[src/rtl/data_bus_port_pkg.sv]
// Types and constants shared by the data-side and fetch-side bus ports.
package data_bus_port_pkg;

    typedef enum logic [1:0] {
        BUS_IDLE = 2'd0,
        BUS_REQ  = 2'd1,
        BUS_WAIT = 2'd2,
        BUS_DONE = 2'd3
    } bus_state_t;

    localparam logic [1:0] SIZE_BYTE    = 2'b00;
    localparam logic [1:0] SIZE_HALF    = 2'b01;
    localparam logic [1:0] SIZE_WORD    = 2'b10;
    localparam logic [1:0] SIZE_ILLEGAL = 2'b11;

endpackage

[src/rtl/data_bus_port_load_align.sv]
// Shifts the addressed byte/half/word of a bus read down to bit 0 and extends it.
module load_align
    import data_bus_port_pkg::*;
(
    input  logic [31:0] rdata,
    input  logic [1:0]  offset,
    input  logic [1:0]  size,
    input  logic        is_signed,
    output logic [31:0] result
);

    logic [31:0] shifted;

    always_comb begin
        shifted = rdata >> {offset, 3'b000};
        result  = shifted;
        case (size)
            SIZE_BYTE: result = {{24{is_signed & shifted[7]}}, shifted[7:0]};
            SIZE_HALF: result = {{16{is_signed & shifted[15]}}, shifted[15:0]};
            default:   result = shifted;
        endcase
    end

endmodule

[src/rtl/data_bus_port.sv]
// Memory-stage data port: runs one load/store at a time on the external valid/ready bus.
module data_bus_port
    import data_bus_port_pkg::*;
(
    input  logic        clk,
    input  logic        reset,
    input  logic [31:0] mem_address,
    input  logic [31:0] mem_store_data,
    input  logic [1:0]  mem_size,
    input  logic        mem_signed,
    input  logic        mem_load,
    input  logic        mem_store,
    output logic [31:0] mem_load_data,
    input  logic        stage_advance,
    output logic        mem_busy,
    output logic        ext_valid,
    input  logic        ext_ready,
    output logic [31:0] ext_address,
    output logic        ext_write,
    output logic [31:0] ext_write_data,
    output logic [3:0]  ext_write_strobe,
    input  logic        ext_rvalid,
    input  logic [31:0] ext_rdata
);

    // Handshake: a request transfers on a rising edge where ext_valid && ext_ready;
    // ext_valid and all request fields are held stable until that edge. The response
    // is the single cycle with ext_rvalid high while in BUS_WAIT.

    bus_state_t  state, state_next;
    logic        req;
    logic        valid_next;
    logic [1:0]  off_q;
    logic [1:0]  size_q;
    logic        signed_q;
    logic [31:0] lane_data;
    logic [3:0]  lane_strobe;
    logic [31:0] load_fmt;

    assign req = (mem_load | mem_store) & (mem_size != SIZE_ILLEGAL);

    always_comb begin
        lane_data   = mem_store_data;
        lane_strobe = 4'b1111;
        case (mem_size)
            SIZE_BYTE: begin
                lane_data   = {4{mem_store_data[7:0]}};
                lane_strobe = 4'b0001 << mem_address[1:0];
            end
            SIZE_HALF: begin
                lane_data   = {2{mem_store_data[15:0]}};
                lane_strobe = 4'b0011 << {mem_address[1], 1'b0};
            end
            default: begin
                lane_data   = mem_store_data;
                lane_strobe = 4'b1111;
            end
        endcase
    end

    always_ff @(posedge clk) begin
        if (reset) state <= BUS_IDLE;
        else       state <= state_next;
    end

    // DONE waits for the stage to capture so a still-held request is not reissued.
    always_comb begin
        state_next = state;
        case (state)
            BUS_IDLE: if (req)           state_next = BUS_REQ;
            BUS_REQ:  if (ext_ready)     state_next = BUS_WAIT;
            BUS_WAIT: if (ext_rvalid)    state_next = BUS_DONE;
            BUS_DONE: if (stage_advance) state_next = BUS_IDLE;
            default:                     state_next = BUS_IDLE;
        endcase
    end

    always_comb begin
        mem_busy   = 1'b0;
        valid_next = 1'b0;
        case (state)
            BUS_IDLE: begin
                mem_busy   = req;
                valid_next = req;
            end
            BUS_REQ: begin
                mem_busy   = 1'b1;
                valid_next = ~ext_ready;
            end
            BUS_WAIT: mem_busy = 1'b1;
            default: begin
                mem_busy   = 1'b0;
                valid_next = 1'b0;
            end
        endcase
    end

    load_align u_load_align (
        .rdata     (ext_rdata),
        .offset    (off_q),
        .size      (size_q),
        .is_signed (signed_q),
        .result    (load_fmt)
    );

    always_ff @(posedge clk) begin
        if (reset) begin
            ext_valid        <= 1'b0;
            ext_address      <= 32'd0;
            ext_write        <= 1'b0;
            ext_write_data   <= 32'd0;
            ext_write_strobe <= 4'd0;
            off_q            <= 2'd0;
            size_q           <= SIZE_BYTE;
            signed_q         <= 1'b0;
            mem_load_data    <= 32'd0;
        end else begin
            ext_valid <= valid_next;
            if (state == BUS_IDLE && req) begin
                ext_address      <= {mem_address[31:2], 2'b00};
                ext_write        <= mem_store;
                ext_write_data   <= lane_data;
                ext_write_strobe <= mem_store ? lane_strobe : 4'b0000;
                off_q            <= mem_address[1:0];
                size_q           <= mem_size;
                signed_q         <= mem_signed;
            end
            if (state == BUS_WAIT && ext_rvalid && !ext_write)
                mem_load_data <= load_fmt;
        end
    end

endmodule

[config.mk]
export PLATFORM = asap7
export DESIGN_NAME = data_bus_port
export DESIGN_NICKNAME = d
export VERILOG_FILES = /design/src/rtl/data_bus_port_pkg.sv /design/src/rtl/data_bus_port_load_align.sv /design/src/rtl/data_bus_port.sv
export SDC_FILE = /design/constraint.sdc
export NUM_CORES = 1
export LEC_CHECK = 0
export ABC_AREA = 1
export BUFFER_PORTS_ARGS = -buffer_cell BUFx2_ASAP7_75t_R
export CAP_MARGIN = 20
export CORE_MARGIN = 0.75
export CORE_UTILIZATION = 59
export CORNER = TC
export DETAILED_ROUTE_END_ITERATION = 10
export GPL_TIMING_DRIVEN = 0
export HOLD_SLACK_MARGIN = 6.0
export PLACE_DENSITY = 0.88
export SYNTH_ARGS = -nofsm -noshare
export SYNTH_HDL_FRONTEND = slang
export SYNTH_HIERARCHICAL = 1
export SYNTH_MINIMUM_KEEP_SIZE = 0
export SYNTH_SLANG_ARGS = --single-unit
export TNS_END_PERCENT = 20
[constraint.sdc]
# times in ps, capacitances in fF
create_clock -name clk -period 500 [get_ports clk]
set_input_delay 100 -clock clk [delete_from_list [all_inputs] [get_ports clk]]
set_output_delay 100 -clock clk [all_outputs]
set_load 3 [all_outputs]
# Yosys cells after proc, flatten, opt, wreduce, memory -nomap -nowiden
# Index checks and enable logic that the tools add are counted.
[word_totals]
word_cells = 48
regBits = 107
in_bits = 106
output_inout_bits = 103
[op_classes]
bitwise = 5
n_shift = 3
n_eq_ne = 10
n_mux = 11
n_reduce_logical = 9
[op_table]
columns = ["op", "count"]
rows = [
  ["$pmux W32 S2", 2],
  ["$shr A32 B5 Y32", 1],
  ["$ne A2 B2 Y1 const B", 5],
  ["$mux W2", 4],
  ["$pmux W2 S4", 1],
  ["$pmux W4 S2", 1],
  ["$eq A2 B1 Y1 const B", 3],
  ["$logic_not A2 Y1", 3],
  ["$eq A2 B2 Y1 const B", 2],
  ["$mux W4", 1],
  ["$pmux W1 S2", 2],
  ["$reduce_and A4 Y1", 1],
  ["$shl A1 B2 Y4 const A", 1],
  ["$shl A2 B2 Y4 const A", 1],
  ["$and A1 B1 Y1", 3],
  ["$logic_and A1 B1 Y1", 3],
  ["$reduce_or A2 Y1", 1],
  ["$logic_not A1 Y1", 1],
  ["$not A1 Y1", 1],
  ["$or A1 B1 Y1", 1],
]

# Depth between registers and ports, before layout
# Gate-level depths: netlist (run 1).
[depth]
word_depth = 4
ltp_mapped = 10
ltp_nobuf = 8

# Cells and area by module
# Netlist (run 1), hierarchy kept.
[by_module_without_submodules]
columns = ["module", "seq_area_each_um2", "cells_per_inst", "instances", "area_each_um2"]
rows = [
  ["data_bus_port", 31.201, 690, 1, 84.783],
  ["load_align", 0.000, 149, 1, 14.099],
]

# Worst setup path before layout (run 1)
# OpenSTA, ideal clock, no wires.
[synth_timing]
path_type = "input to register"
from = "input ext_rdata[23]"
to = "register mem_load_data[23]"
setup_slack_ps = 180.5
path_stages = 9
setup_ps = 18.0
n_path_buf = 1
t_arrival_ps = 301.6
required_ps = 482.0
path_cell_list = "INVx1 -> NOR2x1 -> OAI21x1 -> AOI21x1 -> OAI21x1 -> BUFx12f -> NAND2x2 -> AND3x1 -> OA21x2"
[synth_via]
elab_chain_len = 3
word_cells_on_any_way = 4
cone_classes = "shift: 1; mux: 1; bitwise: 2"
[synth_rtl]
columns = ["element", "line", "rtl"]
rows = [
  ["start: declaration", "data_bus_port.sv:23", "input logic [31:0] ext_rdata"],
  ["$shr A32 B5 Y32 (*)", "data_bus_port_load_align.sv:15", "shifted = rdata >> {offset, 3'b000};"],
  ["$and A1 B1 Y1 (on tied branches)", "data_bus_port_load_align.sv:19, data_bus_port_load_align.sv:18", ""],
  ["$pmux W32 S2 (*)", "data_bus_port_load_align.sv:17", "case (size)"],
  ["via load_fmt[23]", "data_bus_port.sv:38", "logic [31:0] load_fmt;"],
  ["end signal: assignment", "data_bus_port.sv:129", "mem_load_data <= load_fmt;"],
  ["end: declaration", "data_bus_port.sv:13", "output logic [31:0] mem_load_data,"],
]
# The timed path passes the listed nets; every way through them passes the cells marked *.
# A chain may end at the register's enable or synchronous reset.

# Worst setup path in the final report (run 1)
[layout_timing]
from = "register state[0]"
to = "output mem_busy"
[layout_via]
elab_chain_len = 3
word_cells_on_any_way = 5
cone_classes = "eq/ne: 2; mux: 1; reduce/logical: 2"
[layout_rtl]
columns = ["element", "line", "rtl"]
rows = [
  ["start: declaration", "data_bus_port.sv:30", "bus_state_t state, state_next;"],
  ["start signal: assignment", "data_bus_port.sv:63", "else state <= state_next;"],
  ["$eq A2 B2 Y1 / $eq A2 B1 Y1 (equally long branches)", "data_bus_port.sv:81", "case (state)"],
  ["$reduce_or A2 Y1 (no line)", "n/a", ""],
  ["$pmux W1 S2 (*)", "data_bus_port.sv:81", ""],
  ["end: declaration", "data_bus_port.sv:15", "output logic mem_busy,"],
]
# Mark *: on every way between the ends. The rest lies on a longest branch, timed or not.

==> run summary, run 1 <==
Outcome - completed
Post_cts resized - 0
Area share of the largest cell type after synthesis - 31.6%
Hpwl dp - 1680 µm
Worst-path cell chain - BUFx6f -> NAND2x2 -> INVx1 -> OAI21x1 -> OA21x2 -> BUFx2
Ys async rst share - 0%
Cell depth of the worst setup path - 6
Clock root buffer - BUFx4
Slew @ Worst Pin - 94.3 ps
Crit path time final - 349 ps
Simple-Gate Fraction of Synth Area - 22.0%
Largest net degree at the start of global routing - 20
End of the critical path - mem_busy
Fmax - 2870 MHz
Adder-cell share of the synthesized area - 0%
Routed vias - 7590
IO buf count - 205
CP endpoint kind - primary output
Worst Path Arrival - 249 ps
CTS tree - done
XOR/XNOR share of the synthesized area - 0%
Count leader, synth - INVx1
Max_slew headroom - 70.5%
Post-DP Area - 117 µm²
Slowest-stage cell, CP - DFFHQNx1
Req. time, crit path - 400 ps
Mean area per synthesized cell - 0.118 µm²
Initial Util - 60.4%
Cell Pwr Density - 5670 nW/µm²
First-pass GRT wire length - 3400 µm
Worst-case clock buffer depth - 2
Die Y - 14.4 µm
Drt first-iter violations - 78
Top Ports - 209
Delay-heaviest family, CP - buffers and inverters
Aggregate negative setup slack - 0 ps
Worst stage delay on the critical path - 58 ps
Final Max Slew Viols - 0
Largest family of logic cells by synthesized area - compound AO/OA/AOI/OAI gates
Grt total ovfl - 0
Final WL - 2110 µm
Inserted Clock Buffers - 9
Number of synthesized register bits - 107
All-Layer GR Usage - 12.6%
CTS H-tree lvls - 3
Worst R2R Start - off_q[1]
CTS sink count - 107
CORE AREA - 164 µm²
Number of post-CTS setup repair buffers - 0
Reg clk slew, reported paths - 36 ps
RSZ-0062 raised after global routing - no
Endpoints failing setup - 0
R2r endpoint - mem_load_data[16]
Vias in the first global route - 7358
HP Class - input pin to flop
Static leakage - 110 nW
Synthesized area - 98.9 µm²
Avg WL per Cell - 1.83 µm
Skew-Pair Late Insertion Delay - 69 ps
Global placement routability congestion - 0.569
Max rail drop VDD - 0.00207 V
P&R area growth vs syn - 20.3%
Compound-gate portion of the synthesized area - 32.8%
CTS Hold Bufs - 0
Setup skew after layout - 5.50 ps
Fin. Hold Viols - 0
Die footprint - 209 µm²
Synth area leader - DFFHQNx1
Crit path max fanout - 8
Pre-antenna DRT Iters - 4
Bufs and invs on worst path - 3
DRC - 0
Diodes inserted - 0
CP Launch Type - flop
Unique masters post-synth - 27
Detail Route Antenna Nets - 0
Synth Warn # - 33
Cells after synthesis - 839
Seq/Total Area, Yosys - 31.6%
Share of layout cells above drive strength 1 - 39.1%
Row Count - 47
Commonest cells post-synth - 130 x INVx1, 122 x NAND2x1, 107 x DFFHQNx1
MaxCap Viol Count - 0
R2R depth - 10
DR vias/cell - 6.57
Finished Cell Area - 119 µm²
Setup CP Type - flop to primary output
Final nets - 1162
Synth area leaders - DFFHQNx1 32%, OAI21x1 11%, NAND2x1 11%
CP startpoint - state[0]
Post-synth top flop - DFFHQNx1
DIE WIDTH - 14.4 µm
R2R Setup Slk - 154 ps
Tcrit/Tclk final - 69.8%
==> how the worst min path moves through the flow <==
| stage | start | to | slack (ps) | cells past startpoint |
|---|---|---|---|---|
| after floorplan | off_q[0] | off_q[0] | 64 | 3 |
| after global placement | ext_address[7] | ext_address[7] | 62 | 3 |
| after detailed placement | ext_address[25] | ext_address[25] | 63 | 3 |
| after CTS | mem_address[22] | ext_address[22] | 47 | 3 |
| after global routing | mem_address[30] | ext_address[30] | 45 | 3 |
| final | mem_address[29] | ext_address[29] | 47 | 3 |
==> placed cells by master (no fill, tap or decap), types with 2 or more instances in the layout <==
cell type / count
BUFx3: 5
DFFHQNx1: 107
BUFx12f: 10
TIELOx1: 2
BUFx4: 9
BUFx2: 245
AND2x2: 30
OA21x2: 71
INVx1: 130
AOI21x1: 87
INVx2: 3
NAND2x1: 122
OA211x2: 7
AND2x4: 2
AO21x1: 33
BUFx4f: 6
NOR2x1: 28
AND3x1: 33
BUFx6f: 7
NAND2x2: 11
INVx5: 2
OAI21x1: 96
OR3x1: 6
==> final cells by class <==
type                    instances  area, µm²
multi-input cells             531       54.2
fillers                       860       44.8
flip-flops and latches        107       31.2
repair buffers                205       14.9
plain buffers                  66       7.46
inverters                     134       5.96
well taps                      94       2.74
clock inverters                 5       1.21
clock buffers                  11       1.15
tie cells                       2     0.0875
==> routing by layer <==
layer	up-vias	part of all wire [%]	track usage [%]	routed length, µm
M7	-	0	0	0
M6	2	0	0	0
M5	2	5.3	4.83	111
M4	126	12	4.66	251
M3	483	48	25.2	1020
M2	3883	34	26.8	726
M1	3094	-	-	-
==> logic make-up after synthesis <==
kind of cell	after synthesis
other cells	1
buf+inv	200
flops	107
simple gates	236
compound gates	295
==> report_power, final <==
group / switching, W / internal, W / leakage, nW
combinational: 0.000151 / 0.0000957 / 83.9
sequential: 0.00000497 / 0.000278 / 23.8
clock: 0.0000970 / 0.0000483 / 2.16
total: 0.000253 / 0.000422 / 110
==> through the flow <==
step | worst slack (ps) | instances | utilization (%) | power (W) | hold WS (ps)
4_1_cts | 149 | 1155 | 72.6 | 0.000675 | 46.9
3_5_place_dp | 130 | 1139 | 71.2 | 0.000541 | 62.8
3_3_place_gp | 129 | 1139 | 71.2 | 0.000539 | 62.3
2_1_floorplan | 180 | 840 | - | 0.000486 | 64.4
6_report | 151 | 1155 | 72.6 | 0.000675 | 47.0
5_1_grt | 139 | 1155 | 72.6 | 0.000694 | 44.7
==> worst register-to-register path: cells and delay by family, from the launching register on <==
family / cells / stage delay (ps)
flip-flops: 1 / 55
buffers and inverters: 4 / 103
AND/OR/NAND/NOR: 2 / 44
AO/OA/AOI/OAI: 4 / 135
==> registers in the layout, indices dropped and copies added (netlist names) <==
signal and count:
ext_address 30, ext_valid 1, ext_write 1, ext_write_data 32, ext_write_strobe 4, mem_load_data 32, off_q 2, signed_q 1
size_q 2, state 2
(Power assumes the default switching activity.)
==> run 2, diff against run 1 <==
--- a/config.mk
+++ b/config.mk
@@ -9,12 +9,12 @@
 export BUFFER_PORTS_ARGS = -buffer_cell BUFx2_ASAP7_75t_R
 export CAP_MARGIN = 20
 export CORE_MARGIN = 0.75
-export CORE_UTILIZATION = 59
+export CORE_UTILIZATION = 54
 export CORNER = TC
 export DETAILED_ROUTE_END_ITERATION = 10
 export GPL_TIMING_DRIVEN = 0
 export HOLD_SLACK_MARGIN = 6.0
-export PLACE_DENSITY = 0.88
+export PLACE_DENSITY = 0.82
 export SYNTH_ARGS = -nofsm -noshare
 export SYNTH_HDL_FRONTEND = slang
 export SYNTH_HIERARCHICAL = 1
==> constraint.sdc (replaced) <==
# times in ps, capacitances in fF
create_clock -name clk -period 325 [get_ports clk]
set_input_delay 65 -clock clk [delete_from_list [all_inputs] [get_ports clk]]
set_output_delay 65 -clock clk [all_outputs]
set_load 3 [all_outputs]
==> run 2 against run 1 <==
Net effect:
- die area rose by 8.3%
- hold slack got worse by 35 ps
- largest cell class unchanged
- clock-buffer cell count fell by 2
- cell area fell by 0.11%
- critical endpoint unchanged
- wire length fell by 1.1%
- clock skew fell by 0.090 ps
- register-to-register slack got worse by 130 ps
==> run summary, run 2 (synthesis results as in run 1) <==
R2r endpoint - mem_load_data[22]
DR vias/cell - 6.40 (-2.7%)
Endpoints failing setup - 0 (unchanged)
Setup skew after layout - 5.41 ps (-0.0898 ps)
Largest regs - ext_write_data x32, mem_load_data x32, ext_address x30
Outcome - completed
Crit path max fanout - 8 (unchanged)
Slew @ Worst Pin - 86.2 ps (-8.06 ps)
DRC - 0 (unchanged)
Pre-antenna DRT Iters - 4 (unchanged)
Worst Path Arrival - 247 ps (-2 ps)
CTS tree - done
Slowest-stage cell, CP - DFFHQNx1
Most frequent cells in the layout - 245 x BUFx2, 129 x INVx1, 122 x NAND2x1
CP endpoint kind - primary output
Switch Pwr - 0.000392 W (+55%)
Top Ports - 209 (unchanged)
Hold Path Origin - mem_address[27]
Bufs and invs on worst path - 3 (unchanged)
CTS H-tree lvls - 3 (unchanged)
Worst-path cell chain - BUFx6f -> NAND2x2 -> INVx2 -> OAI21x1 -> OA21x2 -> BUFx2
R2R depth - 10 (unchanged)
Die Y - 15.0 µm (+4.1%)
Switching Share - 37.9% (+0.43 points)
Worst stage delay on the critical path - 58 ps (about the same)
Commonest non-fill, non-tap cell in the layout - BUFx2
CTS Hold Bufs - 0 (unchanged)
Grt total ovfl - 0 (unchanged)
Worst hold stages - 3 (unchanged)
Clock root buffer - BUFx4
Max rail drop VDD - 0.00342 V (+65%)
P&R area growth vs syn - 20.2%
All-Layer GR Usage - 11.4% (-1.2 points)
Diodes inserted - 0 (unchanged)
Hpwl dp - 1660 µm (-1.4%)
Total chip power - 0.00103 W (+53%)
Final Max Slew Viols - 0 (unchanged)
Setup CP Type - flop to primary output
Reg clk slew, reported paths - 36 ps (about the same)
Non-filler cells, final - 1161 (+0.52%)
CORE AREA - 179 µm² (+9.1%)
Aggregate negative setup slack - 0 ps (unchanged)
Fin. Hold Viols - 0 (unchanged)
Vias in the first global route - 7164 (-2.6%)
MaxCap Viol Count - 0 (unchanged)
Clock share of power - 21.3% (-0.2 points)
Inserted Clock Buffers - 9 (unchanged)
First-pass GRT wire length - 3340 µm (-1.8%)
Fmax - 3210 MHz
Share of layout cells above drive strength 1 - 39.3% (+0.21 points)
Logic pwr share - 36.6% (about the same)
Hold EP - ext_address[27]
Cell Pwr Density - 8710 nW/µm² (+53%)
R2R Setup Slk - 20 ps (-134 ps)
Worst hold slack - 12.4 ps (-34.6 ps)
Worst R2R Start - off_q[0]
Pint - 0.000643 W (+52%)
Skew-Pair Late Insertion Delay - 69 ps (about the same)
Detail Route Antenna Nets - 0 (unchanged)
Largest net degree at the start of global routing - 21 (+5.0%)
Tcrit/Tclk final - 95.9%
Static leakage - 110 nW (+0.39%)
CTS sink count - 107 (unchanged)
# fillers - 1006 (+17%)
Row Count - 49 (+4.3%)
Die footprint - 226 µm² (+8.3%)
Global placement routability congestion - 0.612 (+7.6%)
DIE WIDTH - 15.0 µm (+4.1%)
Delay-heaviest family, CP - buffers and inverters
IO buf count - 205 (unchanged)
HP Class - input pin to flop
Avg WL per Cell - 1.80 µm (-1.6%)
Drt first-iter violations - 157 (+100%)
Req. time, crit path - 260 ps (-140 ps)
Routed vias - 7426 (-2.2%)
RSZ-0062 raised after global routing - no
Placed cell count - 1143 (+0.35%)
Sequential share of power - 42.1% (+0.2 points)
Final WL - 2090 µm (-1.1%)
Worst-case clock buffer depth - 2 (unchanged)
CP Launch Type - flop
Final nets - 1164 (+0.17%)
Max_slew headroom - 73.1% (+2.5 points)
Crit path time final - 312 ps
Initial Util - 55.4% (-5.0 points)
==> run 2: per-stage QoR <==
stage	area (µm²)	setup slack (ps)	utilization, %
2_1_floorplan	98.9	18.3	-
3_3_place_gp	117	-10.5	65.4
3_5_place_dp	117	-11.4	65.4
4_1_cts	119	7.83	66.5
5_1_grt	119	3.89	66.5
6_report	119	13.4	66.5
==> run 2: worst max path at each step <==
| stage | cells after the start | end | slack [ps] | startpoint |
|---|---|---|---|---|
| 2_1_floorplan | 10 | mem_load_data[23] | 18 | off_q[1] |
| 3_3_place_gp | 10 | mem_load_data[23] | -11 | off_q[1] |
| 3_5_place_dp | 10 | mem_load_data[23] | -11 | off_q[1] |
| 4_1_cts | 6 | mem_busy | 8 | state[1] |
| 5_1_grt | 6 | mem_busy | 4 | state[0] |
| 6_report | 6 | mem_busy | 13 | state[0] |
==> run 2: metal layers <==
layer | global-route usage [%] | up-vias | wire [µm]
M1 | - | 3098 | -
M2 | 25.1 | 3771 | 780
M3 | 22.0 | 442 | 978
M4 | 4.98 | 115 | 229
M5 | 3.55 | 0 | 98
M6 | 0 | 0 | 0
M7 | 0 | - | 0
==> run 2: cell type report <==
type	instances	area (µm²)	share of cell area, %
buffer	66	7.46	6.28
clock buffer	9	0.919	0.773
clock inverter	7	1.01	0.847
inverter	134	5.98	5.03
multi-input combinational	531	54.2	45.6
sequential	107	31.2	26.3
tap	98	2.86	2.40
tie	2	0.0875	0.0736
timing repair buffer	207	15.1	12.7
==> run 2: power by group through the flow <==
stage               Sequential (W)  Combinational (W)  Clock, W
floorplan                 0.000452           0.000295         0
global placement          0.000453           0.000377         0
detailed placement        0.000453           0.000379         0
CTS                       0.000436           0.000380  0.000224
global route              0.000437           0.000397  0.000233
finish                    0.000435           0.000379  0.000220
==> run 2: timing repair <==
action                                  4_1_cts  5_1_grt
endpoints found under the setup margin       10       11
pin swaps                                     1        2
setup buffers                                 1        1
resized for setup                             0        1
==> run 2: worst reg2reg max path, delay by kind of cell (launching register included) <==
family                 cells  stage delay, ps
AOI/OAI and AO/OA          2              44
buffers and inverters      4             113
DFF                        1              54
and+or+nand+nor            4              83
==> run 3, diff against run 2 <==
==> constraint.sdc (replaced) <==
# times in ps, capacitances in fF
create_clock -name clk -period 310 [get_ports clk]
set_input_delay 62 -clock clk [delete_from_list [all_inputs] [get_ports clk]]
set_output_delay 62 -clock clk [all_outputs]
set_load 3 [all_outputs]
==> run 3 against run 2 <==
Net effect:
- setup slack got worse by 1.3 ps
- largest power group unchanged
- total power increased by 5.0%
- global-route usage about the same
- via count decreased by 0.12%
- critical path type unchanged
- cell area about the same
- clock skew decreased by 0.065 ps
==> run summary, run 3 (synthesis results as in run 1) <==
CTS sink count - 107 (unchanged)
Clock root buffer - BUFx4
Inserted Clock Buffers - 9 (unchanged)
Vias in the first global route - 7176 (+0.17%)
Setup skew after layout - 5.34 ps (-0.0647 ps)
Routed vias - 7417 (-0.12%)
Hpwl dp - 1660 µm (unchanged)
Setup CP Type - flop to primary output
Top Ports - 209 (unchanged)
DRC - 0 (unchanged)
HP Class - input pin to flop
Largest regs - ext_write_data x32, mem_load_data x32, ext_address x30
CP endpoint kind - primary output
Cell Pwr Density - 9140 nW/µm² (+4.9%)
WL M2 - 760 µm (-2.6%)
Die footprint - 226 µm² (unchanged)
Most frequent cells in the layout - 243 x BUFx2, 130 x INVx1, 122 x NAND2x1
P&R area growth vs syn - 20.3% (about the same)
Global placement routability congestion - 0.612 (unchanged)
First-pass GRT wire length - 3340 µm (about the same)
Grt total ovfl - 0 (unchanged)
Share of layout cells above drive strength 1 - 39.3% (about the same)
Max rail drop VDD - 0.00359 V (+5.0%)
Die Y - 15.0 µm (unchanged)
Req. time, crit path - 248 ps (-12 ps)
Fmax - 3360 MHz
All-Layer GR Usage - 11.4% (about the same)
Drt first-iter violations - 174 (+11%)
Max_slew headroom - 73.1% (about the same)
R2R depth - 10 (unchanged)
CORE AREA - 179 µm² (unchanged)
Diodes inserted - 0 (unchanged)
Avg WL per Cell - 1.79 µm (-0.57%)
Skew-Pair Late Insertion Delay - 69 ps (about the same)
Worst hold stages - 3 (unchanged)
MaxCap Viol Count - 0 (unchanged)
Initial Util - 55.4% (unchanged)
DR vias/cell - 6.38 (-0.21%)
CTS tree - done
Final nets - 1165 (+0.086%)
Outcome - completed
Final WL - 2080 µm (-0.48%)
CP Launch Type - flop
Worst Path Arrival - 236 ps (-11 ps)
Worst-case clock buffer depth - 2 (unchanged)
Final Max Slew Viols - 0 (unchanged)
Pre-antenna DRT Iters - 4 (unchanged)
CTS Hold Bufs - 0 (unchanged)
Core Util, Final - 66.6% (about the same)
Commonest non-fill, non-tap cell in the layout - BUFx2
RSZ-0062 raised after global routing - no
Endpoints failing setup - 0 (unchanged)
Crit path max fanout - 8 (unchanged)
Fin. Hold Viols - 0 (unchanged)
Crit path time final - 298 ps
Tcrit/Tclk final - 96.1%
Static leakage - 110 nW (+0.16%)
Detail Route Antenna Nets - 0 (unchanged)
WL M4 - 237 µm (+3.5%)
IO buf count - 205 (unchanged)
DIE WIDTH - 15.0 µm (unchanged)
Reg clk slew, reported paths - 36 ps (about the same)
Largest net degree at the start of global routing - 21 (unchanged)
Row Count - 49 (unchanged)
Worst hold slack - 9.53 ps (-2.84 ps)
R2R Setup Slk - 16 ps (-4 ps)
Slew @ Worst Pin - 86.1 ps (-0.161 ps)
CTS H-tree lvls - 3 (unchanged)
M3 routed WL - 981 µm (+0.31%)
[run 3: cell count changes in the layout (fill, tap and decap cells not counted), sizes merged]
cell  previous run  this run
BUF            282       283
[run 3: area by class of cell]
type                            instances  area (µm²)
Buffer                                 66        7.48
Clock buffer                            9       0.919
Clock inverter                          7        1.01
Fill cell                            1007        59.7
Inverter                              134        5.96
Multi-Input combinational cell        531        54.2
Sequential cell                       107        31.2
Tap cell                               98        2.86
Tie cell                                2      0.0875
Timing Repair Buffer                  208        15.2
[run 3: final timing paths]
kind / startpoint / end
setup / recovery: state[0] / mem_busy
hold / removal: mem_address[27] / ext_address[27]
setup reg to reg: off_q[0] / mem_load_data[22]
hold reg to reg: ext_write_strobe[2] / ext_write_strobe[2]
[run 3: power by group]
part / internal [W] / switching (W) / total [W]
Clock: 0.0000704 / 0.000161 / 0.000232
Sequential: 0.000449 / 0.00000781 / 0.000456
Combinational: 0.000156 / 0.000243 / 0.000399
[run 3: critical path, stage by stage (launching register included)]
cell and delay, ps:
DFFHQNx1 58, BUFx6f 26, NAND2x2 14, INVx1 11, OAI21x1 11, OA21x2 26
BUFx3 20
[run 3: per-stage QoR]
step / setup TNS (ps) / power (W) / cells / instance area (µm²) / setup WS (ps)
6_report: 0 / 0.00109 / 1162 / 119 / 12.1
5_1_grt: 0 / 0.00112 / 1162 / 119 / 2.32
4_1_cts: 0 / 0.00109 / 1162 / 119 / 7.40
3_5_place_dp: -246 / 0.000872 / 1143 / 117 / -26.4
3_3_place_gp: -237 / 0.000870 / 1143 / 117 / -25.5
2_1_floorplan: 0 / 0.000784 / 840 / 98.9 / 3.27
[run 3: routing by layer]
metal / track usage (%) / vias up / share of wire [%]
M2: 25.1 / 3760 / 37
M7: 0 / - / 0
M5: 3.55 / 0 / 4.7
M6: 0 / 0 / 0
M1: - / 3100 / -
M3: 22.0 / 443 / 47
M4: 4.98 / 114 / 11
[run 3: repair_timing]
action / in CTS / in global routing
setup buffers: 3 / 0
resized for setup: 0 / 2
pin swaps: 3 / 0
setup endpoints to repair: 15 / 2
